This design was run with a modified .lib file in place of the original IHP SG13G2 PDK's. Gate delays, capacitances and power were changed (see the excerpt below), so these are not the results of the original IHP SG13G2. The PDK's .lef, .gds and wire RC files are unchanged.

`config.mk`:
```
export PLATFORM = ihp-sg13g2
export DESIGN_NAME = sub8_approx_pipe
export DESIGN_NICKNAME = d
export VERILOG_FILES = /design/src/rtl/sub8_approx_pipe.sv
export SDC_FILE = /design/constraint.sdc
export NUM_CORES = 1
export LEC_CHECK = 0
export ABC_CLOCK_PERIOD_IN_PS = 1720
export BUFFER_PORTS_ARGS = -buffer_cell sg13g2_buf_4
export CAP_MARGIN = 40
export CORE_ASPECT_RATIO = 1.75
export CORE_MARGIN = 20
export CORE_UTILIZATION = 30
export DETAILED_ROUTE_END_ITERATION = 16
export HOLD_SLACK_MARGIN = 0.15
export LIB_FILES = /design/modified/sg13g2_stdcell_typ_1p20V_25C.lib
export PLACE_DENSITY_LB_ADDON = 0.3
export SYNTH_ARGS = -nofsm -noshare
export SYNTH_HDL_FRONTEND = slang
export SYNTH_SLANG_ARGS = --single-unit
```
`constraint.sdc`:
```
create_clock -name clk -period 1.72 [get_ports clk]
set_input_delay 0 -clock clk [delete_from_list [all_inputs] [get_ports clk]]
set_output_delay 0 -clock clk [all_outputs]
set_load 0.005 [all_outputs]
```
`src/rtl/sub8_approx_pipe.sv`:
```
// Two-stage pipelined 8-bit approximate subtractor (A - B) with valid/ready handshake.
// Optional error statistics (err_cnt, err_wce, stat_clr) under `define SUB8_APPROX_ERRSTAT_EN.
module sub8_approx_pipe #(
   parameter int unsigned APPROX_LSB = 4
) (
   input  logic       clk,
   input  logic       rst_n,
   input  logic       flush,
   input  logic       in_valid,
   output logic       in_ready,
   input  logic [7:0] in_a,
   input  logic [7:0] in_b,
   output logic       out_valid,
   input  logic       out_ready,
   output logic [8:0] out_d
`ifdef SUB8_APPROX_ERRSTAT_EN
   ,
   input  logic        stat_clr,
   output logic [15:0] err_cnt,
   output logic [9:0]  err_wce
`endif
);

   localparam logic [8:0] LoMask9  = (9'h1 << APPROX_LSB) - 9'h1;
   localparam logic [7:0] LoMask   = LoMask9[7:0];
   localparam logic [7:0] HiMask   = ~LoMask;
   // Selects bit K-1 of the operands; empty when K=0 so no borrow is generated.
   localparam logic [7:0] BkSel    = LoMask ^ (LoMask >> 1);
   localparam logic [8:0] BkWeight = 9'h1 << APPROX_LSB;

   logic       ready_q;
   logic       s1_valid_q, s1_valid_d;
   logic [7:0] lo_q, a_hi_q, b_hi_q;
   logic       bk_q;
   logic       out_valid_q, out_valid_d;
   logic [8:0] out_d_q;
   logic [8:0] hi_diff;
   logic       s1_advance, in_fire, s2_load;

   assign s1_advance = ~out_valid_q | out_ready;
   assign in_ready   = ready_q & ~flush & (~s1_valid_q | s1_advance);
   assign in_fire    = in_valid & in_ready;
   assign s2_load    = s1_valid_q & s1_advance & ~flush;

   // Operand low fields are zero, so bits below K of the difference are zero as well.
   assign hi_diff = {1'b0, a_hi_q} - {1'b0, b_hi_q} - (bk_q ? BkWeight : 9'h000);

   always_comb begin
      s1_valid_d  = s1_valid_q;
      out_valid_d = out_valid_q;
      if (flush) begin
         s1_valid_d  = 1'b0;
         out_valid_d = 1'b0;
      end else begin
         if (in_fire) begin
            s1_valid_d = 1'b1;
         end else if (s1_advance) begin
            s1_valid_d = 1'b0;
         end
         if (s2_load) begin
            out_valid_d = 1'b1;
         end else if (out_ready) begin
            out_valid_d = 1'b0;
         end
      end
   end

   always_ff @(posedge clk or negedge rst_n) begin
      if (!rst_n) begin
         ready_q     <= 1'b0;
         s1_valid_q  <= 1'b0;
         out_valid_q <= 1'b0;
      end else begin
         ready_q     <= 1'b1;
         s1_valid_q  <= s1_valid_d;
         out_valid_q <= out_valid_d;
      end
   end

   always_ff @(posedge clk or negedge rst_n) begin
      if (!rst_n) begin
         lo_q   <= '0;
         bk_q   <= 1'b0;
         a_hi_q <= '0;
         b_hi_q <= '0;
      end else if (in_fire) begin
         lo_q   <= (in_a ^ in_b) & LoMask;
         bk_q   <= |(~in_a & in_b & BkSel);
         a_hi_q <= in_a & HiMask;
         b_hi_q <= in_b & HiMask;
      end
   end

   always_ff @(posedge clk or negedge rst_n) begin
      if (!rst_n) begin
         out_d_q <= '0;
      end else if (s2_load) begin
         out_d_q <= hi_diff | {1'b0, lo_q};
      end
   end

   assign out_valid = out_valid_q;
   assign out_d     = out_d_q;

`ifdef SUB8_APPROX_ERRSTAT_EN
   logic [8:0]  exact_s1_q, exact_s2_q;
   logic [15:0] err_cnt_q, err_cnt_d;
   logic [9:0]  err_wce_q, err_wce_d;
   logic [9:0]  err_delta, err_abs;
   logic        out_fire;

   assign out_fire  = out_valid_q & out_ready;
   // Sign-extend both 9-bit results so the 10-bit difference cannot overflow.
   assign err_delta = {out_d_q[8], out_d_q} - {exact_s2_q[8], exact_s2_q};
   assign err_abs   = err_delta[9] ? (10'd0 - err_delta) : err_delta;

   always_comb begin
      err_cnt_d = err_cnt_q;
      err_wce_d = err_wce_q;
      if (stat_clr) begin
         err_cnt_d = '0;
         err_wce_d = '0;
      end else if (out_fire) begin
         if (out_d_q != exact_s2_q && err_cnt_q != 16'hFFFF) begin
            err_cnt_d = err_cnt_q + 16'd1;
         end
         if (err_abs > err_wce_q) begin
            err_wce_d = err_abs;
         end
      end
   end

   always_ff @(posedge clk or negedge rst_n) begin
      if (!rst_n) begin
         exact_s1_q <= '0;
         exact_s2_q <= '0;
         err_cnt_q  <= '0;
         err_wce_q  <= '0;
      end else begin
         if (in_fire) begin
            exact_s1_q <= {1'b0, in_a} - {1'b0, in_b};
         end
         if (s2_load) begin
            exact_s2_q <= exact_s1_q;
         end
         err_cnt_q <= err_cnt_d;
         err_wce_q <= err_wce_d;
      end
   end

   assign err_cnt = err_cnt_q;
   assign err_wce = err_wce_q;
`endif

endmodule

```
`ihp-sg13g2_excerpts/config.mk`:
```
# From ihp-sg13g2/config.mk (excerpt)
# The design's config.mk overrides what is set with ?=.
export DONT_USE_CELLS += \
sg13g2_lgcp_1 \
sg13g2_sighold \
sg13g2_slgcp_1 \
sg13g2_dfrbp_2
export IO_PLACER_V ?= Metal2
export IO_PLACER_H ?= Metal3
export MIN_ROUTING_LAYER    ?= Metal2
export MAX_ROUTING_LAYER    ?= Metal5
```
`ihp-sg13g2_excerpts/tech.lef`:
```
# From ihp-sg13g2/lef/sg13g2_tech.lef (excerpt)
LAYER Metal1
  TYPE ROUTING ;
  DIRECTION HORIZONTAL ;
  PITCH 0.42 ;
  WIDTH 0.16 ;
END Metal1
LAYER Metal2
  TYPE ROUTING ;
  DIRECTION VERTICAL ;
  PITCH 0.48 ;
  WIDTH 0.20 ;
END Metal2
LAYER Metal3
  TYPE ROUTING ;
  DIRECTION HORIZONTAL ;
  PITCH 0.42 ;
  WIDTH 0.20 ;
END Metal3
LAYER Metal4
  TYPE ROUTING ;
  DIRECTION VERTICAL ;
  PITCH 0.48 ;
  WIDTH 0.20 ;
END Metal4
LAYER Metal5
  TYPE ROUTING ;
  DIRECTION HORIZONTAL ;
  PITCH 0.42 ;
  WIDTH 0.20 ;
END Metal5
# From ihp-sg13g2/lef/sg13g2_stdcell.lef (excerpt)
SITE CoreSite
  CLASS CORE ;
  SIZE 0.48 BY 3.78 ;
END CoreSite
```
`ihp-sg13g2_excerpts/setRC.tcl`:
```
# From ihp-sg13g2/setRC.tcl (excerpt)
# kohm/um and pF/um, for estimates until the routed wires are extracted.
set_layer_rc -layer Metal2 -resistance 2.53519E-03 -capacitance 1.69121E-04
set_layer_rc -layer Metal3 -resistance 1.54329E-03 -capacitance 1.82832E-04
set_layer_rc -layer Metal4 -resistance 6.31424E-04 -capacitance 1.66454E-04
set_layer_rc -layer Metal5 -resistance 6.84051E-04 -capacitance 8.57431E-05
set_wire_rc -signal -resistance 2.07259E-03 -capacitance 1.73072E-04
set_wire_rc -clock -resistance 2.48603E-03 -capacitance 1.44812E-04
```
`ihp-sg13g2_excerpts/modified/cells.lib`:
```
/* modified .lib (not the original values) */
/* Excerpt of the modified library that the flow read. It holds, for a selection of cell families,
   the type with the most instances after synthesis (run 1). Some cells of the worst setup path
   after layout (run 1) are included. Delay tables are given for some arcs of that path, cut to the
   rows and columns near its slews and loads. Where several tables fit an arc's edges, the slowest
   sets its delay; tables that set no delay on this path are left out. Further tables are examples,
   with their first few index points only. Other cells, attributes and tables are omitted. */
/* /design/modified/sg13g2_stdcell_typ_1p20V_25C.lib (modified) */
library (sg13g2_stdcell_typ_1p20V_25C) {
  delay_model : table_lookup;
  capacitive_load_unit (1,pf);
  leakage_power_unit : "1pW";
  time_unit : "1ns";
  voltage_unit : "1V";
  nom_voltage : 1.2;
  power_lut_template (POWER_7x7ds1) {
    variable_1 : input_transition_time;
    variable_2 : total_output_net_capacitance;
  }
  lu_table_template (TIMING_DELAY_7x7ds1) {
    variable_1 : input_net_transition;
    variable_2 : total_output_net_capacitance;
  }
  power_lut_template (passive_POWER_7x1ds1) {
    variable_1 : input_transition_time;
  }
  cell (sg13g2_a21oi_1) {
    area : 9.072;
    pin (Y) {
      direction : "output";
      function : "!((A1*A2)+B1)";
      max_capacitance : 0.3;
      timing () {
        related_pin : "A2";
        timing_sense : negative_unate;
        timing_type : combinational;
        cell_fall (TIMING_DELAY_7x7ds1) {
          index_1 ("0.0186, 0.0966, 0.174");
          index_2 ("0.001, 0.0234");
          values ( \
            "0.0358556, 0.113359", \
            "0.0594707, 0.143978", \
            "0.0749938, 0.170497" \
          );
        }
      }
    }
    pin (A1) {
      direction : "input";
      capacitance : 0.00295364;
      rise_capacitance : 0.0029262;
      fall_capacitance : 0.00298108;
    }
    pin (A2) {
      direction : "input";
      capacitance : 0.0029885;
      rise_capacitance : 0.0030339;
      fall_capacitance : 0.0029431;
    }
    pin (B1) {
      direction : "input";
      capacitance : 0.00282072;
      rise_capacitance : 0.00288982;
      fall_capacitance : 0.00275163;
    }
  }
  cell (sg13g2_a221oi_1) {
    area : 14.5152;
    cell_leakage_power : 165.749;
    pin (Y) {
      direction : "output";
      function : "!((A1*A2)+(B1*B2)+C1)";
      max_capacitance : 0.3;
    }
    pin (A1) {
      direction : "input";
      capacitance : 0.00290722;
      rise_capacitance : 0.00288242;
      fall_capacitance : 0.00293201;
    }
    pin (A2) {
      direction : "input";
      capacitance : 0.00294242;
      rise_capacitance : 0.00298974;
      fall_capacitance : 0.00289511;
    }
    pin (B1) {
      direction : "input";
      capacitance : 0.00286604;
      rise_capacitance : 0.00285789;
      fall_capacitance : 0.00287419;
    }
    pin (B2) {
      direction : "input";
      capacitance : 0.00296018;
      rise_capacitance : 0.00302354;
      fall_capacitance : 0.00289682;
    }
    pin (C1) {
      direction : "input";
      capacitance : 0.00279878;
      rise_capacitance : 0.0028747;
      fall_capacitance : 0.00272286;
    }
  }
  cell (sg13g2_and2_1) {
    area : 9.072;
    cell_leakage_power : 127.977;
    pin (X) {
      direction : "output";
      function : "(A*B)";
      max_capacitance : 0.3;
      timing () {
        related_pin : "A";
        timing_sense : positive_unate;
        timing_type : combinational;
        cell_rise (TIMING_DELAY_7x7ds1) {
          index_1 ("0.0186, 0.0966");
          index_2 ("0.001, 0.0234");
          values ( \
            "0.0702754, 0.143187", \
            "0.104396, 0.17834" \
          );
        }
      }
    }
    pin (A) {
      direction : "input";
      capacitance : 0.00261884;
      rise_capacitance : 0.0026207;
      fall_capacitance : 0.00261696;
    }
    pin (B) {
      direction : "input";
      capacitance : 0.0026122;
      rise_capacitance : 0.00266718;
      fall_capacitance : 0.00255722;
    }
  }
  cell (sg13g2_buf_1) {
    area : 7.2576;
    pin (X) {
      direction : "output";
      function : "A";
      max_capacitance : 0.3;
      timing () {
        related_pin : "A";
        timing_sense : positive_unate;
        timing_type : combinational;
        cell_rise (TIMING_DELAY_7x7ds1) {
          index_1 ("0.0186, 0.0966");
          index_2 ("0.0234, 0.039, 0.0648");
          values ( \
            "0.0818736, 0.112813, 0.163881", \
            "0.105952, 0.136941, 0.18793" \
          );
        }
      }
    }
    pin (A) {
      direction : "input";
      capacitance : 0.00215022;
      rise_capacitance : 0.00217809;
      fall_capacitance : 0.00212235;
    }
  }
  cell (sg13g2_buf_2) {
    area : 9.072;
    cell_leakage_power : 194.253;
    pin (X) {
      direction : "output";
      function : "A";
      max_capacitance : 0.6;
    }
    pin (A) {
      direction : "input";
      capacitance : 0.0024883;
      rise_capacitance : 0.00252985;
      fall_capacitance : 0.00244674;
    }
  }
  cell (sg13g2_dfrbpq_1) {
    area : 48.9888;
    cell_leakage_power : 490.095;
    pin (Q) {
      direction : "output";
      function : "IQ";
      max_capacitance : 0.3;
      timing () {
        related_pin : "CLK";
        timing_sense : non_unate;
        timing_type : rising_edge;
        cell_rise (TIMING_DELAY_7x7ds1) {
          index_1 ("0.0186, 0.0966, 0.174");
          index_2 ("0.001, 0.0234");
          values ( \
            "0.131302, 0.186107", \
            "0.162862, 0.21815", \
            "0.184424, 0.23961" \
          );
        }
      }
    }
    pin (CLK) {
      direction : "input";
      capacitance : 0.00202187;
      rise_capacitance : 0.00216763;
      fall_capacitance : 0.00185181;
      internal_power () {
        rise_power (passive_POWER_7x1ds1) {
          index_1 ("0.0186, 0.0966, 0.174");
          values ( \
            "0.00784323, 0.00756895, 0.0075877" \
          );
        }
      }
    }
    pin (D) {
      direction : "input";
      capacitance : 0.00103632;
      rise_capacitance : 0.00102896;
      fall_capacitance : 0.0010437;
    }
    pin (RESET_B) {
      direction : "input";
      capacitance : 0.00371326;
      rise_capacitance : 0.00372051;
      fall_capacitance : 0.00370722;
    }
    ff (IQ,IQN) {
      clear : "RESET_B'";
      clocked_on : "CLK";
      next_state : "D";
    }
  }
  cell (sg13g2_dlygate4sd3_1) {
    area : 16.3296;
    pin (X) {
      direction : "output";
      function : "A";
      max_capacitance : 0.3;
      timing () {
        related_pin : "A";
        timing_sense : positive_unate;
        timing_type : combinational;
        cell_fall (TIMING_DELAY_7x7ds1) {
          index_1 ("0.0186, 0.0966");
          index_2 ("0.001, 0.0234");
          values ( \
            "0.25484, 0.310307", \
            "0.285473, 0.340923" \
          );
        }
      }
    }
    pin (A) {
      direction : "input";
      capacitance : 0.00142666;
      rise_capacitance : 0.001409;
      fall_capacitance : 0.00144433;
    }
  }
  cell (sg13g2_inv_1) {
    area : 5.4432;
    cell_leakage_power : 61.7431;
    pin (Y) {
      direction : "output";
      function : "!(A)";
      max_capacitance : 0.3;
      timing () {
        related_pin : "A";
        timing_sense : negative_unate;
        timing_type : combinational;
        cell_rise (TIMING_DELAY_7x7ds1) {
          index_1 ("0.0186, 0.0966");
          index_2 ("0.001, 0.0234, 0.039");
          values ( \
            "0.0125445, 0.0517871, 0.0781636", \
            "0.0242984, 0.0777012, 0.105129" \
          );
        }
      }
    }
    pin (A) {
      direction : "input";
      capacitance : 0.00255203;
      rise_capacitance : 0.00259809;
      fall_capacitance : 0.00250598;
    }
  }
  cell (sg13g2_mux2_1) {
    area : 18.144;
    cell_leakage_power : 270.973;
    pin (X) {
      direction : "output";
      function : "(!S*A0)+(S*A1)";
      max_capacitance : 0.3;
      timing () {
        related_pin : "A0";
        timing_sense : positive_unate;
        timing_type : combinational;
        cell_rise (TIMING_DELAY_7x7ds1) {
          index_1 ("0.0186, 0.0966, 0.174");
          index_2 ("0.001, 0.0234, 0.039");
          values ( \
            "0.0451022, 0.0854183, 0.11076", \
            "0.0653764, 0.105882, 0.131279", \
            "0.0791729, 0.120189, 0.145667" \
          );
        }
      }
      internal_power () {
        related_pin : "S";
        rise_power (POWER_7x7ds1) {
          index_1 ("0.0186, 0.0966");
          index_2 ("0.001, 0.0234, 0.039");
          values ( \
            "0.00553683, 0.005769, 0.00578577", \
            "0.00548111, 0.00570151, 0.00573713" \
          );
        }
      }
    }
    pin (A0) {
      direction : "input";
      capacitance : 0.00291958;
      rise_capacitance : 0.00296416;
      fall_capacitance : 0.00287498;
    }
    pin (A1) {
      direction : "input";
      capacitance : 0.00302884;
      rise_capacitance : 0.00307325;
      fall_capacitance : 0.00298444;
    }
    pin (S) {
      direction : "input";
      capacitance : 0.00530283;
      rise_capacitance : 0.00535142;
      fall_capacitance : 0.00525423;
    }
  }
  cell (sg13g2_nand2_1) {
    area : 7.2576;
    cell_leakage_power : 103.182;
    pin (Y) {
      direction : "output";
      function : "!(A*B)";
      max_capacitance : 0.3;
      timing () {
        related_pin : "B";
        timing_sense : negative_unate;
        timing_type : combinational;
        cell_rise (TIMING_DELAY_7x7ds1) {
          index_1 ("0.0186, 0.0966, 0.174");
          index_2 ("0.0234, 0.039, 0.0648");
          values ( \
            "0.0532398, 0.0787862, 0.120905", \
            "0.0787491, 0.105028, 0.147291", \
            "0.099179, 0.128297, 0.172132" \
          );
        }
      }
    }
    pin (A) {
      direction : "input";
      capacitance : 0.0026262;
      rise_capacitance : 0.00266415;
      fall_capacitance : 0.00258824;
    }
    pin (B) {
      direction : "input";
      capacitance : 0.00271009;
      rise_capacitance : 0.00281739;
      fall_capacitance : 0.00260278;
    }
  }
  cell (sg13g2_nor2_1) {
    area : 7.2576;
    cell_leakage_power : 106.971;
    pin (Y) {
      direction : "output";
      function : "!(A+B)";
      max_capacitance : 0.3;
    }
    pin (A) {
      direction : "input";
      capacitance : 0.00228051;
      rise_capacitance : 0.00225914;
      fall_capacitance : 0.00230189;
    }
    pin (B) {
      direction : "input";
      capacitance : 0.00218929;
      rise_capacitance : 0.00224458;
      fall_capacitance : 0.00213401;
    }
  }
  cell (sg13g2_nor2b_1) {
    area : 9.072;
    pin (Y) {
      direction : "output";
      function : "!(A+!B_N)";
      max_capacitance : 0.3;
      timing () {
        related_pin : "B_N";
        timing_sense : positive_unate;
        timing_type : combinational;
        cell_rise (TIMING_DELAY_7x7ds1) {
          index_1 ("0.0186, 0.0966, 0.174");
          index_2 ("0.001, 0.0234");
          values ( \
            "0.0697339, 0.197103", \
            "0.102266, 0.229875", \
            "0.123179, 0.250964" \
          );
        }
      }
    }
    pin (A) {
      direction : "input";
      capacitance : 0.00219261;
      rise_capacitance : 0.00224803;
      fall_capacitance : 0.00213718;
    }
    pin (B_N) {
      direction : "input";
      capacitance : 0.00169945;
      rise_capacitance : 0.0017221;
      fall_capacitance : 0.0016768;
    }
  }
  cell (sg13g2_o21ai_1) {
    area : 9.072;
    cell_leakage_power : 122.841;
    pin (Y) {
      direction : "output";
      function : "!((A1+A2)*B1)";
      max_capacitance : 0.3;
      timing () {
        related_pin : "B1";
        timing_sense : negative_unate;
        timing_type : combinational;
        when : "(!A1 * A2)";
        cell_fall (TIMING_DELAY_7x7ds1) {
          index_1 ("0.0186, 0.0966");
          index_2 ("0.001, 0.0234, 0.039");
          values ( \
            "0.0195408, 0.0802694, 0.121398", \
            "0.032844, 0.105539, 0.147287" \
          );
        }
      }
    }
    pin (A1) {
      direction : "input";
      capacitance : 0.0028321;
      rise_capacitance : 0.00290991;
      fall_capacitance : 0.00275429;
    }
    pin (A2) {
      direction : "input";
      capacitance : 0.0028061;
      rise_capacitance : 0.00296313;
      fall_capacitance : 0.00264907;
    }
    pin (B1) {
      direction : "input";
      capacitance : 0.00269609;
      rise_capacitance : 0.00277168;
      fall_capacitance : 0.0026205;
    }
  }
  cell (sg13g2_or4_1) {
    area : 14.5152;
    cell_leakage_power : 139.002;
    pin (X) {
      direction : "output";
      function : "(A+B+C+D)";
      max_capacitance : 0.3;
      timing () {
        related_pin : "A";
        timing_sense : positive_unate;
        timing_type : combinational;
        cell_rise (TIMING_DELAY_7x7ds1) {
          index_1 ("0.0186, 0.0966");
          index_2 ("0.001, 0.0234, 0.039");
          values ( \
            "0.0749805, 0.152282, 0.201327", \
            "0.122799, 0.199931, 0.248993" \
          );
        }
      }
    }
    pin (A) {
      direction : "input";
      capacitance : 0.00225143;
      rise_capacitance : 0.00226289;
      fall_capacitance : 0.00223997;
    }
    pin (B) {
      direction : "input";
      capacitance : 0.00217252;
      rise_capacitance : 0.00220306;
      fall_capacitance : 0.00214199;
    }
    pin (C) {
      direction : "input";
      capacitance : 0.00214402;
      rise_capacitance : 0.00218837;
      fall_capacitance : 0.00209968;
    }
    pin (D) {
      direction : "input";
      capacitance : 0.00207259;
      rise_capacitance : 0.00216332;
      fall_capacitance : 0.00198187;
    }
  }
  cell (sg13g2_tiehi) {
    area : 7.2576;
    cell_leakage_power : 41.2269;
    pin (L_HI) {
      direction : "output";
      function : "1";
    }
  }
  cell (sg13g2_xnor2_1) {
    area : 14.5152;
    cell_leakage_power : 229.825;
    pin (Y) {
      direction : "output";
      function : "!(A^B)";
      max_capacitance : 0.3;
      timing () {
        related_pin : "A";
        timing_sense : non_unate;
        timing_type : combinational;
        cell_rise (TIMING_DELAY_7x7ds1) {
          index_1 ("0.0186, 0.0966");
          index_2 ("0.001, 0.0234, 0.039");
          values ( \
            "0.0533082, 0.182687, 0.27082", \
            "0.080299, 0.214211, 0.302701" \
          );
        }
      }
      internal_power () {
        related_pin : "B";
        rise_power (POWER_7x7ds1) {
          index_1 ("0.0186, 0.0966, 0.174");
          index_2 ("0.001, 0.0234");
          values ( \
            "0.00684101, 0.00681258", \
            "0.00655102, 0.0066866", \
            "0.00655582, 0.00669859" \
          );
        }
      }
    }
    pin (A) {
      direction : "input";
      capacitance : 0.00399147;
      rise_capacitance : 0.00401504;
      fall_capacitance : 0.00396791;
    }
    pin (B) {
      direction : "input";
      capacitance : 0.0036127;
      rise_capacitance : 0.00362782;
      fall_capacitance : 0.00359758;
    }
  }
}
```
Results with the modified .lib:
* After elaboration in Yosys (flattened, before gate mapping)
Cells that the tools add are included.
** Cells by class
- Add/subtract/negate cells :: 2
- Multiplexer cells :: 7
- Bitwise operators :: 14
- Reduce and logical (&&, ||, !) cells :: 2
** Operators with widths (count)
- OR 9 x 4 -> 9 bit :: 1
- subtractor 8 x 8 -> 9 bit :: 1
- subtractor 9 x 5 -> 9 bit :: 1
- two-way mux 1 bit :: 6
- nonzero test 3 bit :: 2
- AND 1 bit :: 5
- two-way mux 5 bit :: 1
- AND 4 bit :: 1
- inverter 4 bit :: 1
- XOR 4 bit :: 1
- inverter 1 bit :: 3
- OR 1 bit :: 2
** Word-level totals
- Flip-flop bits (word level) :: 25
- Input port bits :: 21

* Longest topological paths before layout
Gate-level depths: netlist (run 1).
- Depth in word-level cells :: 7
- Mapped depth :: 7
- Mapped depth without buffers :: 5

* Worst setup path after synthesis (run 1)
OpenSTA, ideal clock, no wires.
- Kind :: flip-flop to flip-flop
- Start point :: register bk_q
- End point :: register out_d_q[7] (netlist: out_d[7])
- Setup time :: 0.097 ns
- Arrival time :: 0.703 ns
- Data required time :: 1.623 ns
- Slack :: 0.920 ns
- Cell stages (with the launch flop) :: 6
- Buffers on the path :: 0
- Clock period less this slack :: 0.800 ns
- Cells stage by stage :: dfrbpq_1 > or2_1 > a221oi_1 > nor2_1 > or4_1 > nand4_1
** Between the ends
- Longest elaborated chain between the ends :: 3
** Ends and longest elaborated chain
- from (decl) :: RTL line 34 : logic bk_q;
- from (signal assigned) :: RTL line 88 : bk_q <= |(~in_a & in_b & BkSel);
- two-way mux 5 bit :: RTL line 46 : assign hi_diff = {1'b0, a_hi_q} - {1'b0, b_hi_q} - (bk_q ? BkWeight : 9'h000);
- subtractor 9 x 5 -> 9 bit :: RTL line 46
- OR 9 x 4 -> 9 bit :: RTL line 98 : out_d_q <= hi_diff | {1'b0, lo_q};
- to (signal assigned) :: RTL line 98
- to (decl) :: RTL line 36 : logic [8:0] out_d_q;
No other way between the ends.
A chain may end at the register's enable or synchronous reset.

* Worst setup path in the final report (run 1)
- Start point :: register out_valid_q (netlist: out_valid)
- End point :: register s1_valid_q
** Between the ends
- Longest elaborated chain between the ends :: 7
- Elaborated cells on any way between the ends :: 8
** Ends and longest elaborated chain
- from (decl) :: RTL line 35 : logic out_valid_q, out_valid_d;
- from (signal assigned) :: RTL line 76 : out_valid_q <= out_valid_d;
- inverter 1 bit (*) :: RTL line 40 : assign s1_advance = ~out_valid_q | out_ready;
- OR 1 bit (*) :: RTL line 40
- OR 1 bit :: RTL line 41 : assign in_ready = ready_q & ~flush & (~s1_valid_q | s1_advance);
- AND 1 bit :: RTL line 41
- AND 1 bit :: RTL line 42 : assign in_fire = in_valid & in_ready;
- two-way mux 1 bit :: RTL line 55 : if (in_fire) begin
- two-way mux 1 bit :: RTL line 51 : if (flush) begin
- to (signal assigned) :: RTL line 75 : s1_valid_q <= s1_valid_d;
- to (decl) :: RTL line 32 : logic s1_valid_q, s1_valid_d;
Every way passes the cells marked *; elsewhere a longest branch is shown, timed or not.

* Use of the excerpt's cells after synthesis (run 1)
** Instances and area
- dfrbpq_1 :: count 25, area 1224.7 um2
- mux2_1 :: count 12, area 217.7 um2
- o21ai_1 :: count 10, area 90.7 um2
- nand2_1 :: count 10, area 72.6 um2
- xnor2_1 :: count 9, area 130.6 um2
- nor2_1 :: count 7, area 50.8 um2
- inv_1 :: count 4, area 21.8 um2
- a221oi_1 :: count 3, area 43.5 um2
- buf_2 :: count 3, area 27.2 um2
- or4_1 :: count 2, area 29.0 um2
- and2_1 :: count 2, area 18.1 um2
- nor2b_1 :: count 2, area 18.1 um2
- a21oi_1 :: count 1, area 9.1 um2
- buf_1 :: count 1, area 7.3 um2
- tiehi :: count 1, area 7.3 um2
- types not in the excerpt (10) :: count 13, area 137.9 um2
- all cells :: count 105, area 2106.5 um2

* Slew, load and delay along the final worst setup path (run 1)
Loads are pin plus wire capacitance. Wire resistance can move a delay away from a plain table lookup.
** Launch
- Kind :: flip-flop to flip-flop
- Launch clock arrival :: 0.1284 ns
** Arcs
- dfrbpq_1 :: timing arc CLK->Q, edge in and out rise->rise, input wire delay 0.0000 ns, input slew 0.0290 ns, output load 0.0063 pF, cell delay 0.1486 ns
- nor2b_1 :: timing arc B_N->Y, edge in and out rise->rise, input wire delay 0.0000 ns, input slew 0.0305 ns, output load 0.0180 pF, cell delay 0.1715 ns
- a21oi_1 :: timing arc A2->Y, edge in and out rise->fall, input wire delay 0.0002 ns, input slew 0.1567 ns, output load 0.0083 pF, cell delay 0.1020 ns
- nand2_1 :: timing arc B->Y, edge in and out fall->rise, input wire delay 0.0001 ns, input slew 0.0650 ns, output load 0.0237 pF, cell delay 0.0687 ns
- buf_1 :: timing arc A->X, edge in and out rise->rise, input wire delay 0.0002 ns, input slew 0.0649 ns, output load 0.0285 pF, cell delay 0.1060 ns
- o21ai_1 :: timing arc B1->Y, edge in and out rise->fall, input wire delay 0.0002 ns, input slew 0.0867 ns, output load 0.0019 pF, cell delay 0.0339 ns
- dlygate4sd3_1 :: timing arc A->X, edge in and out fall->fall, input wire delay 0.0000 ns, input slew 0.0234 ns, output load 0.0020 pF, cell delay 0.2591 ns
** At the end point
- Arrival time :: 1.0188 ns
- Data required time :: 1.7543 ns
- Slack :: 0.7355 ns

Results with the modified .lib:
==> impl_summary.md, run 1 <==
Run status
The run finished with clean final reports.

Yosys
The cell type with the highest aggregate area in the netlist is sg13g2_dfrbpq_1. The most used flip-flop cell after synthesis is sg13g2_dfrbpq_1. The most common cell in the synthesized netlist is sg13g2_dfrbpq_1. The synthesized area per cell is between 20 and 25 µm². The gate count of the mapped netlist is 105. The commonest cells after synthesis are sg13g2_dfrbpq_1 (25), sg13g2_mux2_1 (12), sg13g2_nand2_1 (10), sg13g2_o21ai_1 (10), sg13g2_xnor2_1 (9). Counting every net in the synthesized netlist gives between 100 and 150. In this run, synthesis produced a sequential element count of 25. The distinct cell type count after synthesis is 25. For this run, the number of Yosys warnings is 1. The post-synthesis sequential area ratio is around 58%. The fraction of synthesized cell area taken by the top area cell type is between 50% and 60%. The cell area that synthesis handed to floorplanning was roughly 2100 µm². By area the synthesized netlist is led by sg13g2_dfrbpq_1 (58%), sg13g2_mux2_1 (10%), sg13g2_xnor2_1 (6.2%), sg13g2_o21ai_1 (4.3%), sg13g2_nand2_1 (3.4%).

Layout
Of the cells placed in the final design, the portion with a size suffix greater than 1 is between 20% and 30%. After the last flow step, the layout net total stands at between 150 and 200. The total inserted antenna cells is 0. The area of all placed cells without fillers is 3052 µm². The final core area utilization is about 46%. The signed area change from the synthesized netlist to the final layout is 44.88%.

The final instance count without filler cells is 170.

Worst hold path
The type of the most critical hold path is reg -> reg.

Place
Routability-driven placement finished with a final weighted congestion of a little under 0.5. The number of buffer cells added on primary ports is 31. Including well taps, the total number of placed cells is 138. The HPWL after detailed placement is around 3.1 mm. In this run the cell area measured after placement is around 2600 µm².

STA
The number of max-fanout violations in the final report is 0. Setup violations remaining at the end of the flow were counted as 0. Setup repair after global routing left no endpoint under its margin.

Summed over all failing endpoints, the final setup total negative slack is 0 ns. The clock period minus worst slack is 0.9845 ns. The hold violation total from the final report is 0. Based on the critical path, the design can be clocked at up to 1.016 GHz. The number of slew-limit violations in the final report is 0. The portion of the clock cycle consumed by the worst path in the final layout is 57.24%. At the pin with the least slew margin, the transition time is around 0.23 ns.

Headroom to the max-slew limit came out at roughly nine tenths. The clock arrives with around 0.0024 ns of skew.

Die
The starting density of the core is about a third. The vertical die dimension is 150.9 µm. The count of standard-cell rows is 28.

The number of top-level design ports is 32. For this floorplan the total number of well-tap instances is 0. The area of the die is 15,590 µm². The die outline width is just over 100 µm. The region available for standard cell placement spans 6655 µm².

Global routing
The first global-routing pass estimated about 6.3 mm of wire. The number of antenna violations at the first check in global routing was 0. Global routing consumed, over all layers together, under 10% of the routing resources. The number of global-route vias before repair was about 1,000. Entering global routing, the biggest net connects 9 pins.

For this run the aggregate overflow at the end of global routing stands at 0.

CTS
The clock passes through at most 2 buffers. TritonCTS built the clock tree. The cell sitting at the root of the clock tree is a sg13g2_buf_4. The later pin in the worst-skew pair is clocked with a latency of ~0.13 ns.

The number of clock sinks is 25. The clock-pin slew on the worst setup and hold paths is roughly 0.03 ns. After clock tree synthesis, the setup repair step added 0 buffers. The TritonCTS buffer count is 5. In this run the number of H-tree levels came out at 2.

Power
The internal power of the cells is 0.8908 mW. The switching component of the power is around 0.27 mW. The maximum vdd drop is between 3 and 4 mV.

For this design the ratio of total power to cell area is approximately 380 nW/µm². The analysis attributes to cell leakage a power of 191.8 nW. In this run, the clock network consumes between 10% and 20% of the power. The fraction of power spent switching nets is 23.52%. Combinational logic burns between 20% and 30% of the power. Per report_power, the sequential group accounts for roughly 63% of the total.

Drt
After detailed routing, the total wire length is just under 4 mm. Dividing the detail-routed wire length by the instance count gives approximately 23 µm. The starting DRC count in detailed routing is 34. The iteration count of the initial detailed-routing pass is 4. The total number of vias is between 900 and 1,000. The DRC violation count after routing is 0. The post-detailed-route count of antenna-violating nets is 0. In the routed layout, each cell is associated on average with a via count of approximately 5.4.

Worst setup path
Data on the critical path is required at its endpoint by roughly 1.8 ns. The data arrival time of the critical path is between 1 and 1.5 ns. The largest driver fanout on the critical path is 7. By startpoint and endpoint, the worst setup path is classified as reg -> reg.

STA classifies the critical path startpoint as a flop. The worst setup path is captured at a flop.

Run
Across the run, the number of max-cap violations was 0.
[worst max-delay path, cell delays in order, from the launching register on]
cell and delay (ns):
sg13g2_dfrbpq_1 0.15, sg13g2_nor2b_1 0.17, sg13g2_a21oi_1 0.10, sg13g2_nand2_1 0.07, sg13g2_buf_1 0.11, sg13g2_o21ai_1 0.03
sg13g2_dlygate4sd3_1 0.26
[metal layers]
metal | up-vias | track usage, % | routed length, µm
Metal1 | 511 | - | -
Metal2 | 405 | 11.36 | 2368
Metal3 | 8 | 4.991 | 1499
Metal4 | 0 | 0 | 47
Metal5 | - | 0 | 0
[power groups by stage]
| stage | logic [mW] | clock network, mW | registers (mW) |
|---|---|---|---|
| floorplan | 0.114 | 0 | 0.730 |
| global placement | 0.222 | 0 | 0.745 |
| detailed placement | 0.232 | 0 | 0.746 |
| CTS | 0.257 | 0.182 | 0.742 |
| global route | 0.284 | 0.204 | 0.752 |
| finish | 0.251 | 0.176 | 0.739 |
[state kept, by name, summed over array words and instances (netlist names)]
register	count
a_hi_q	4
b_hi_q	4
bk_q	1
lo_q	4
out_d	9
out_valid	1
ready_q	1
s1_valid_q	1
[cell usage in the layout (no fill, tap or decap), types with 2 or more instances in the layout]
cell type,instances
sg13g2_a221oi_1,3
sg13g2_nand2b_1,3
sg13g2_mux2_1,12
sg13g2_dlygate4sd3_1,24
sg13g2_dfrbpq_1,25
sg13g2_xnor2_1,9
sg13g2_o21ai_1,10
sg13g2_nor2_1,7
sg13g2_or2_1,2
sg13g2_inv_1,4
sg13g2_and2_1,2
sg13g2_nand2_1,10
sg13g2_or4_1,2
sg13g2_nor2b_1,2
sg13g2_buf_4,36
sg13g2_buf_1,9
[cell families (layout without fill, tap and decap cells)]
kind of cell    Yosys count  count (layout)  share of synthesized area, %
simple gates             33              33                         13.61
flops                    25              25                         58.14
compound gates           16              16                         8.009
mux                      12              12                         10.34
xor+xnor                 10              10                         6.891
buf+inv                   8              73                         2.670
other cells               1               1                        0.3445
[through the flow]
step	hold WS (ns)	setup WS [ns]	power, mW
after floorplan	0.04832	0.9201	0.8440
after global placement	0.1076	0.8623	0.9668
after detailed placement	0.1113	0.8092	0.9774
after CTS	0.2154	0.7365	1.181
after global routing	0.2221	0.6860	1.240
final	0.2118	0.7355	1.165
[final timing paths]
path | depth (start not counted) | to | start | slack (ns)
min in group asynchronous | 2 | a_hi_q[7] | rst_n | 0.27
max in group asynchronous | 4 | lo_q[0] | rst_n | 1.14
worst min register to register | 2 | out_d[6] | out_d[6] | 0.21
worst max register to register | 6 | s1_valid_q | out_valid | 0.74
worst min-delay path | 2 | out_d[6] | out_d[6] | 0.21
worst max-delay path | 6 | s1_valid_q | out_valid | 0.74
[cell type report]
class / instances / area [µm²]
inverters: 4 / 21.77
flip-flops and latches: 25 / 1225
tie cells: 1 / 7.258
fillers: 397 / 3603
clock buffers: 8 / 94.35
repair buffers: 61 / 885.4
multi-input cells: 71 / 818.3
[what timing repair did]
action / CTS / global route
hold endpoints to repair: 18 / 0
resized for setup: 0 / 0
hold buffers: 24 / 0
Power figures use the tool's default switching activity.
==> inputs of run 2 (changes only) <==
- ABC_AREA: not set -> 1
- ABC_CLOCK_PERIOD_IN_PS: 1720 -> 1000
- clock period: 1.72 -> 1 ns (I/O delays scaled with it)
Results with the modified .lib:
==> run 2 against run 1 <==
Effect of this change:
- clock skew barely moved
- first-iteration DRC count grew 12%
- cell count grew 21%
- largest cell class unchanged
==> impl_summary.md, run 2 <==
Global routing
Global routing used 3.954% of the available tracks. The number of global-route vias before repair is ~1,100. Entering global routing, the biggest net connects 9 pins. The first global-routing pass estimated about 6.7 mm of wire. The number of antenna violations at the first check in global routing was 0.

The total overflow left after global routing is 0.

STA
Setup repair after global routing left no endpoint under its margin. The hold violation total from the final report came to 0. The number of max-fanout violations in the final report is 0. The number of slew-limit violations in the final report is 0. The largest clock skew in the final design is 0.002187 ns.

Final hold analysis gives a worst-case slack of between 0.2 and 0.25 ns. Adding up every negative setup slack in the final design gives 0 ns. Dividing the final minimum period by the clock period gives a little over nine tenths. The transition time at the pin with the least slew margin is approximately 0.14 ns. The achievable clock frequency is 1.043 GHz.

The smallest clock period supported by the final layout is computed as around 0.96 ns. The worst slew margin relative to its limit is a little over nine tenths. The setup-violating endpoint count in the final report is 0. The smallest setup slack after layout is between 0.04 and 0.05 ns.

Die
The die is about 100 µm wide. The region available for standard cell placement spans between 6000 and 7000 µm². For this configuration, the core starts out at a cell density of between 30% and 40%. The number of top-level design ports is 32. In this run the vertical extent of the chip is between 150 and 200 µm. The count of standard-cell rows is 29. The number of well taps is 0. The area of the die is approximately 16,000 µm².

Place
The HPWL after detailed placement is approximately 3.2 mm. The placed standard-cell area is ~2600 µm². The pre-CTS worst setup slack is about 0.40 ns. The congestion estimate from routability-driven global placement came to roughly 0.50. Input and output buffers added on the ports amount to 31. The number of instances in the placed design is 165.

Yosys
Counting flops and latches in the post-synthesis netlist gives 25. Sorting the synthesized cells by area gives the leading types as sg13g2_dfrbpq_1 (56%), sg13g2_nand2_1 (12%), sg13g2_o21ai_1 (7.9%), sg13g2_mux2_1 (4.2%), sg13g2_nand3_1 (4.2%). Of all cell types, the one taking the most synthesized area is sg13g2_dfrbpq_1. The number of warnings issued by yosys is 1. Among all flip-flop cells after synthesis, the most frequent one is sg13g2_dfrbpq_1. The most instantiated library cell after synthesis is sg13g2_nand2_1. A synthesized cell averages between 15 and 20 µm². The synthesized netlist net count is 150. For this run, the register share of the synthesized area comes to between 50% and 60%. The summed instance area of the synthesized netlist is 2168 µm². The distinct cell type count after synthesis is 16. The fraction of synthesized cell area taken by the top area cell type is between 50% and 60%. Ranked by instance count, the synthesized netlist is headed by sg13g2_nand2_1 (35), sg13g2_dfrbpq_1 (25), sg13g2_o21ai_1 (19).

The gate count of the mapped netlist is 129.

Layout
The share of layout cells above drive strength 1 is between 20% and 30%. The signed area change from the synthesized netlist to the final layout is 49.79%. The top cell types in the final layout, fill and taps aside, are sg13g2_buf_4 (36), sg13g2_nand2_1 (35), sg13g2_dlygate4sd3_1 (33).

The post-layout net count is roughly 230. The number of antenna diodes in the final layout is 0. The final core area utilization is between 40 and 50%. The register with the most flip-flops in the layout has 9 of them.

After routing the design area is roughly 3200 µm². After the flow finishes, the layout carries non-filler instances totaling just over 200. Leaving out fill and tap cells, the most frequent cell in the layout is sg13g2_buf_4.

CTS
The tree is rooted in a sg13g2_buf_4. The buffer levels on the longest clock path is 2. The insertion delay to the later sink of the worst-skew pair is 0.13 ns. The CTS H-tree depth is 2.

The TritonCTS buffer count is 5. The clock-pin slew on the worst setup and hold paths is about 0.03 ns. TritonCTS built the clock tree. The number of clock sinks is 25.

Drt
In this run the remaining antenna-violating nets after routing total 0. After detailed routing, the total wire length is between 4 and 5 mm. The Metal4 routed wirelength is approximately 68 µm. The routed wire length on Metal3 is roughly 1.4 mm. Dividing the detail-routed via count by the number of cells gives slightly below 5.

The starting DRC count in detailed routing is 38. The first detailed-routing pass took 4 iterations. The total number of vias is 1,022.

The length of routed wiring on Metal2 is 2.812 mm. The DRC violation count after routing is 0. The wire length per cell after detailed routing is a little over 20 µm.

Run
The number of violations of the max-capacitance limit is 0.

Worst setup path
Of all nets on the critical path, the largest fanout is 1. The setup path with the least slack is of type in -> reg. STA puts the critical path data arrival time at a little under 1 ns.

The capturing element type of the critical path is a flop. The startpoint type of the worst setup path is a primary input. At the worst endpoint, the required time is between 1 and 1.5 ns.

Power
Overall power consumption after layout is estimated at between 1.5 and 2 mW. The leakage power total is 200.2 nW. The maximum vdd drop is slightly below 3 mV. Power spread over the standard cell area amounts to just over 600 nW/µm².

Worst hold path
The path class of the tightest hold or removal check is reg -> reg.

Run status
The flow ran to the end, and the final reports show no timing, DRC or antenna violations.
-- run 2: cell types whose count changed in the layout (fill, tap and decap cells not counted), sizes merged, moves of 3 or more --
cell         before  now
inv               4   17
nor2              7    0
a221oi            3    0
mux2             12    5
o21ai            10   19
xnor2             9    3
nand2            10   38
nand3             1   10
dlygate4sd3      24   33
-- run 2: critical path: stages --
cell and delay, ns:
sg13g2_dlygate4sd3_1 0.26, sg13g2_buf_4 0.05, sg13g2_xnor2_1 0.09, sg13g2_dlygate4sd3_1 0.28
sg13g2_o21ai_1 0.06, sg13g2_dlygate4sd3_1 0.26
-- run 2: report_power, final --
part           internal (mW)  switching, mW  total (mW)
registers               1.16         0.0797        1.24
clock network          0.118          0.183       0.300
logic                  0.218          0.210       0.428
-- run 2: logic make-up after synthesis --
family | after synthesis | share of synthesized area (%)
buf+inv | 20 | 7.615
mux | 5 | 4.184
flops | 25 | 56.49
other cells | 1 | 0.3347
simple gates | 53 | 19.58
xor+xnor | 4 | 2.678
compound gates | 21 | 9.121
-- run 2: layer usage --
| metal | global-route usage, % | part of all wire [%] |
|---|---|---|
| Metal4 | 0 | 1.6 |
| Metal5 | 0 | 0 |
| Metal3 | 4.704 | 33 |
| Metal2 | 12.04 | 66 |
-- run 2: final cells by class --
type                            count  area [µm²]
Fill cell                         427        3750
Inverter                           17       103.4
Multi-Input combinational cell     83       771.1
Clock buffer                        8       94.35
Timing Repair Buffer               72        1047
Sequential cell                    25        1225
Tie cell                            1       7.258
-- run 2: final timing paths --
check                          start         to  slack [ns]  cells after the start
setup / recovery             in_b[1]    lo_q[1]        0.04                      6
hold / removal              out_d[6]   out_d[6]        0.22                      2
setup reg to reg           out_valid    lo_q[0]        0.15                      8
hold reg to reg             out_d[6]   out_d[6]        0.22                      2
max in group asynchronous      rst_n  b_hi_q[4]        0.49                      4
min in group asynchronous      rst_n   out_d[0]        0.27                      2
-- run 2: what timing repair did --
action                                 4_1_cts  5_1_grt
resized for setup                            0        0
setup endpoints to repair                    0        0
endpoints found under the hold margin       33        0
setup buffers                                0        0
hold buffers                                33        0
==> inputs of run 3 (changes only) <==
- ABC_AREA: 1 -> 0
Results with the modified .lib:
==> run 3 against run 2 <==
Effect of this change:
- sequential power is essentially flat
- sequential share of layout area increased by 1.8 points
- die area is 1.9% lower
- power grew 3.0%
- maximum frequency up 5.3%
- non-clock buffer count decreased by 9
- register-to-register slack got worse by 0.06 ns
- cell count down 17%
- sequential cell count is the same
- worst hold slack got worse by 0.0077 ns
- critical endpoint is now a_hi_q[7]
- largest power group unchanged
==> impl_summary.md, run 3 (synthesized netlist as in run 1, its figures left out) <==
Run status
The flow ran to the end, and the final reports show no timing, DRC or antenna violations.

Layout
The repair_antennas step left the layout with diodes totalling 0. Compared with the post-synthesis result, the final layout area differs by 47.20%. At the end of the flow, the number of nets in the layout was around 190. Leaving out fill and tap cells, the most frequent cell in the layout is sg13g2_buf_4. Leaving out fill and tap cells, the most frequent cells in the layout are sg13g2_buf_4 (36), sg13g2_dfrbpq_1 (25), sg13g2_dlygate4sd3_1 (25). Registers take ~1200 µm². For this run, the share of the core covered by cells in the final layout is approximately 47%. The share of layout cells above drive strength 1 is roughly a quarter. The flip-flop count of the largest register, all copies and words added is 9. In the final layout, the multi-input gates occupy ~830 µm². The layout has roughly 400 filler cells.

Drt
The highest routed metal layer is Metal4. Once detail routing completed, the nets flagged for antenna violations numbered 0. The sum of routed wire length over all layers is 4.163 mm. In the routed layout, each cell is associated on average with a via count of between 5 and 6.

The Metal4 routed wirelength is 125 µm. After detailed routing, the average wire length per cell comes to roughly 24 µm. The routed wire length on Metal3 is 1.414 mm. In the routed design, unresolved DRC markers number 0. After detailed routing, the wire length on Metal2 is between 2 and 3 mm. The total number of vias is between 900 and 1,000. The iteration count of the initial detailed-routing pass is 2. The starting DRC count in detailed routing is 30.

Global routing
The number of global-route vias before repair is 1,017. Entering global routing, the biggest net connects 9 pins. The global-route wire length before repair is 6.616 mm. The number of antenna violations at the first check in global routing is 0. The overall global routing resource usage is under 10%.

After global routing the overflow that remains totals 0.

CTS
TritonCTS built the clock tree. The buffer cell driving the clock tree root is sg13g2_buf_4. The CTS H-tree depth is 2. Counting every sink on the clock net gives 25.

The insertion delay to the later sink of the worst-skew pair is ~0.13 ns. The longest clock path from root to sink contains 2 buffers. The TritonCTS buffer count is 5. The clock-pin slew on the worst setup and hold paths is approximately 0.03 ns.

Worst setup path
The highest cell delay on the worst timing path is around 0.26 ns. The number of cells on the worst reg-to-reg path is 5. STA classifies the critical path endpoint as a flop. Following the worst setup path forward leads to its endpoint at a_hi_q[7].

The startpoint of the lowest-slack register-to-register path is out_valid. The start point of the critical path is out_valid. Setup slack on the worst reg-to-reg path comes out at 0.09 ns. The critical setup path kind is reg -> reg. The worst reg2reg path endpoint is a_hi_q[7]. Data on the critical path arrives at its endpoint at 0.95 ns. The startpoint type of the worst setup path is a flop. The largest individual stage delay along the critical path comes from the cell sg13g2_dlygate4sd3_1.

The signal on the critical path passes through nor2b_2, a21oi_1, nand2_2, mux2_1, dlygate4sd3_1. The largest driver fanout on the critical path is 7. The required time at the worst-slack endpoint is around 1.0 ns.

STA
Setup violations remaining at the end of the flow were counted as 0. The hold violation total from the final report is 0. The worst slew margin relative to its limit is a little over 90%.

The number of max-fanout violations in the final report came to 0. The final sum of negative setup slack is 0 ns. Setup repair after global routing left no endpoint under its margin. The achievable clock frequency is between 1 and 1.5 GHz. The clock period minus worst slack is between 0.9 and 1 ns. The worst path uses between 90% and 100% of the clock period.

For the pin with the worst max-slew slack, the measured transition is about 0.24 ns. The clock arrives with around 0.0031 ns of skew. The number of slew-limit violations in the final report is 0.

Place
The HPWL after detailed placement is approximately 3.2 mm. The number of buffer cells added on primary ports is 31. The weighted congestion reported at the end of routability-driven placement is between 0.4 and 0.5.

Power
Dividing total power by cell area gives a power density of roughly 650 nW/µm². The leakage power total is between 150 and 200 nW. The maximum vdd drop is 5.117 mV.

Run
The number of violations of the max-capacitance limit is 0.

Die
The number of well taps is 0. From left edge to right edge, the die measures 103.3 µm. The area of the die is ~16,000 µm². The number of top-level design ports is 32. The die is approximately 150 µm tall. The floorplan has 28 rows.

The floorplan step defined a core boundary enclosing approximately 6700 µm². For this configuration, the core starts out at a cell density of 31.65%.

Worst hold path
The type of the most critical hold path is reg -> reg.
==> run 3: cell count changes in the layout (fill, tap and decap cells not counted), moves of 8 or more <==
| cell | delta |
|---|---|
| sg13g2_nand2_1 | -26 |
| sg13g2_dlygate4sd3_1 | -8 |
| sg13g2_nand3_1 | -9 |
| sg13g2_o21ai_1 | -9 |
==> run 3: metal layers <==
layer	vias to the layer above	track usage (%)
Metal1	510	-
Metal2	394	12.56
Metal3	19	4.573
Metal4	0	0.2266
Metal5	-	0
==> run 3: worst min-delay path by stage <==
stage          slack, ns    start        end  depth (start not counted)
6_report            0.21  lo_q[1]    lo_q[1]                          2
4_1_cts             0.21  lo_q[1]    lo_q[1]                          2
2_1_floorplan       0.05    flush  out_valid                          1
3_5_place_dp        0.11    flush  out_valid                          2
5_1_grt             0.23  lo_q[1]    lo_q[1]                          2
3_3_place_gp        0.11    flush  out_valid                          2
==> run 3: worst max-delay path: cells and delay by family (launching register included) <==
| kind | cells | cell delay [ns] |
|---|---|---|
| buffers and inverters | 1 | 0.26 |
| and+or+nand+nor | 2 | 0.21 |
| DFF | 1 | 0.15 |
| AOI/OAI and AO/OA | 1 | 0.10 |
| muxes | 1 | 0.09 |
==> run 3: cell type report <==
type                    instances  share of cell area (%)
multi-input cells              71                   26.62
tie cells                       1                  0.2341
repair buffers                 63                   29.90
flip-flops and latches         25                   39.50
clock buffers                   8                   3.043
inverters                       4                  0.7022
==> run 3: where the power goes <==
part	internal (mW)	switching, mW
clock	0.118	0.196
combinational	0.242	0.200
sequential	1.18	0.0927
total	1.54	0.489
==> run 3: metrics by stage <==
stage               instance area (µm²)  hold WS [ns]  setup WS (ns)  instances  total power, mW
global route                       3101        0.2258        0.02608        172            2.158
detailed placement                 2591        0.1120         0.1128        139            1.687
global placement                   2591        0.1070         0.1750        139            1.661
CTS                                3094        0.2146       0.005223        172            2.046
finish                             3101        0.2139        0.08988        172            2.026
floorplan                          2107       0.04832         0.2001        105            1.452
==> run 3: what timing repair did <==
item / 4_1_cts / 5_1_grt
setup buffers: 0 / 0
resized for setup: 0 / 2
endpoints found under the hold margin: 25 / 0
hold buffers: 25 / 0
endpoints found under the setup margin: 0 / 3
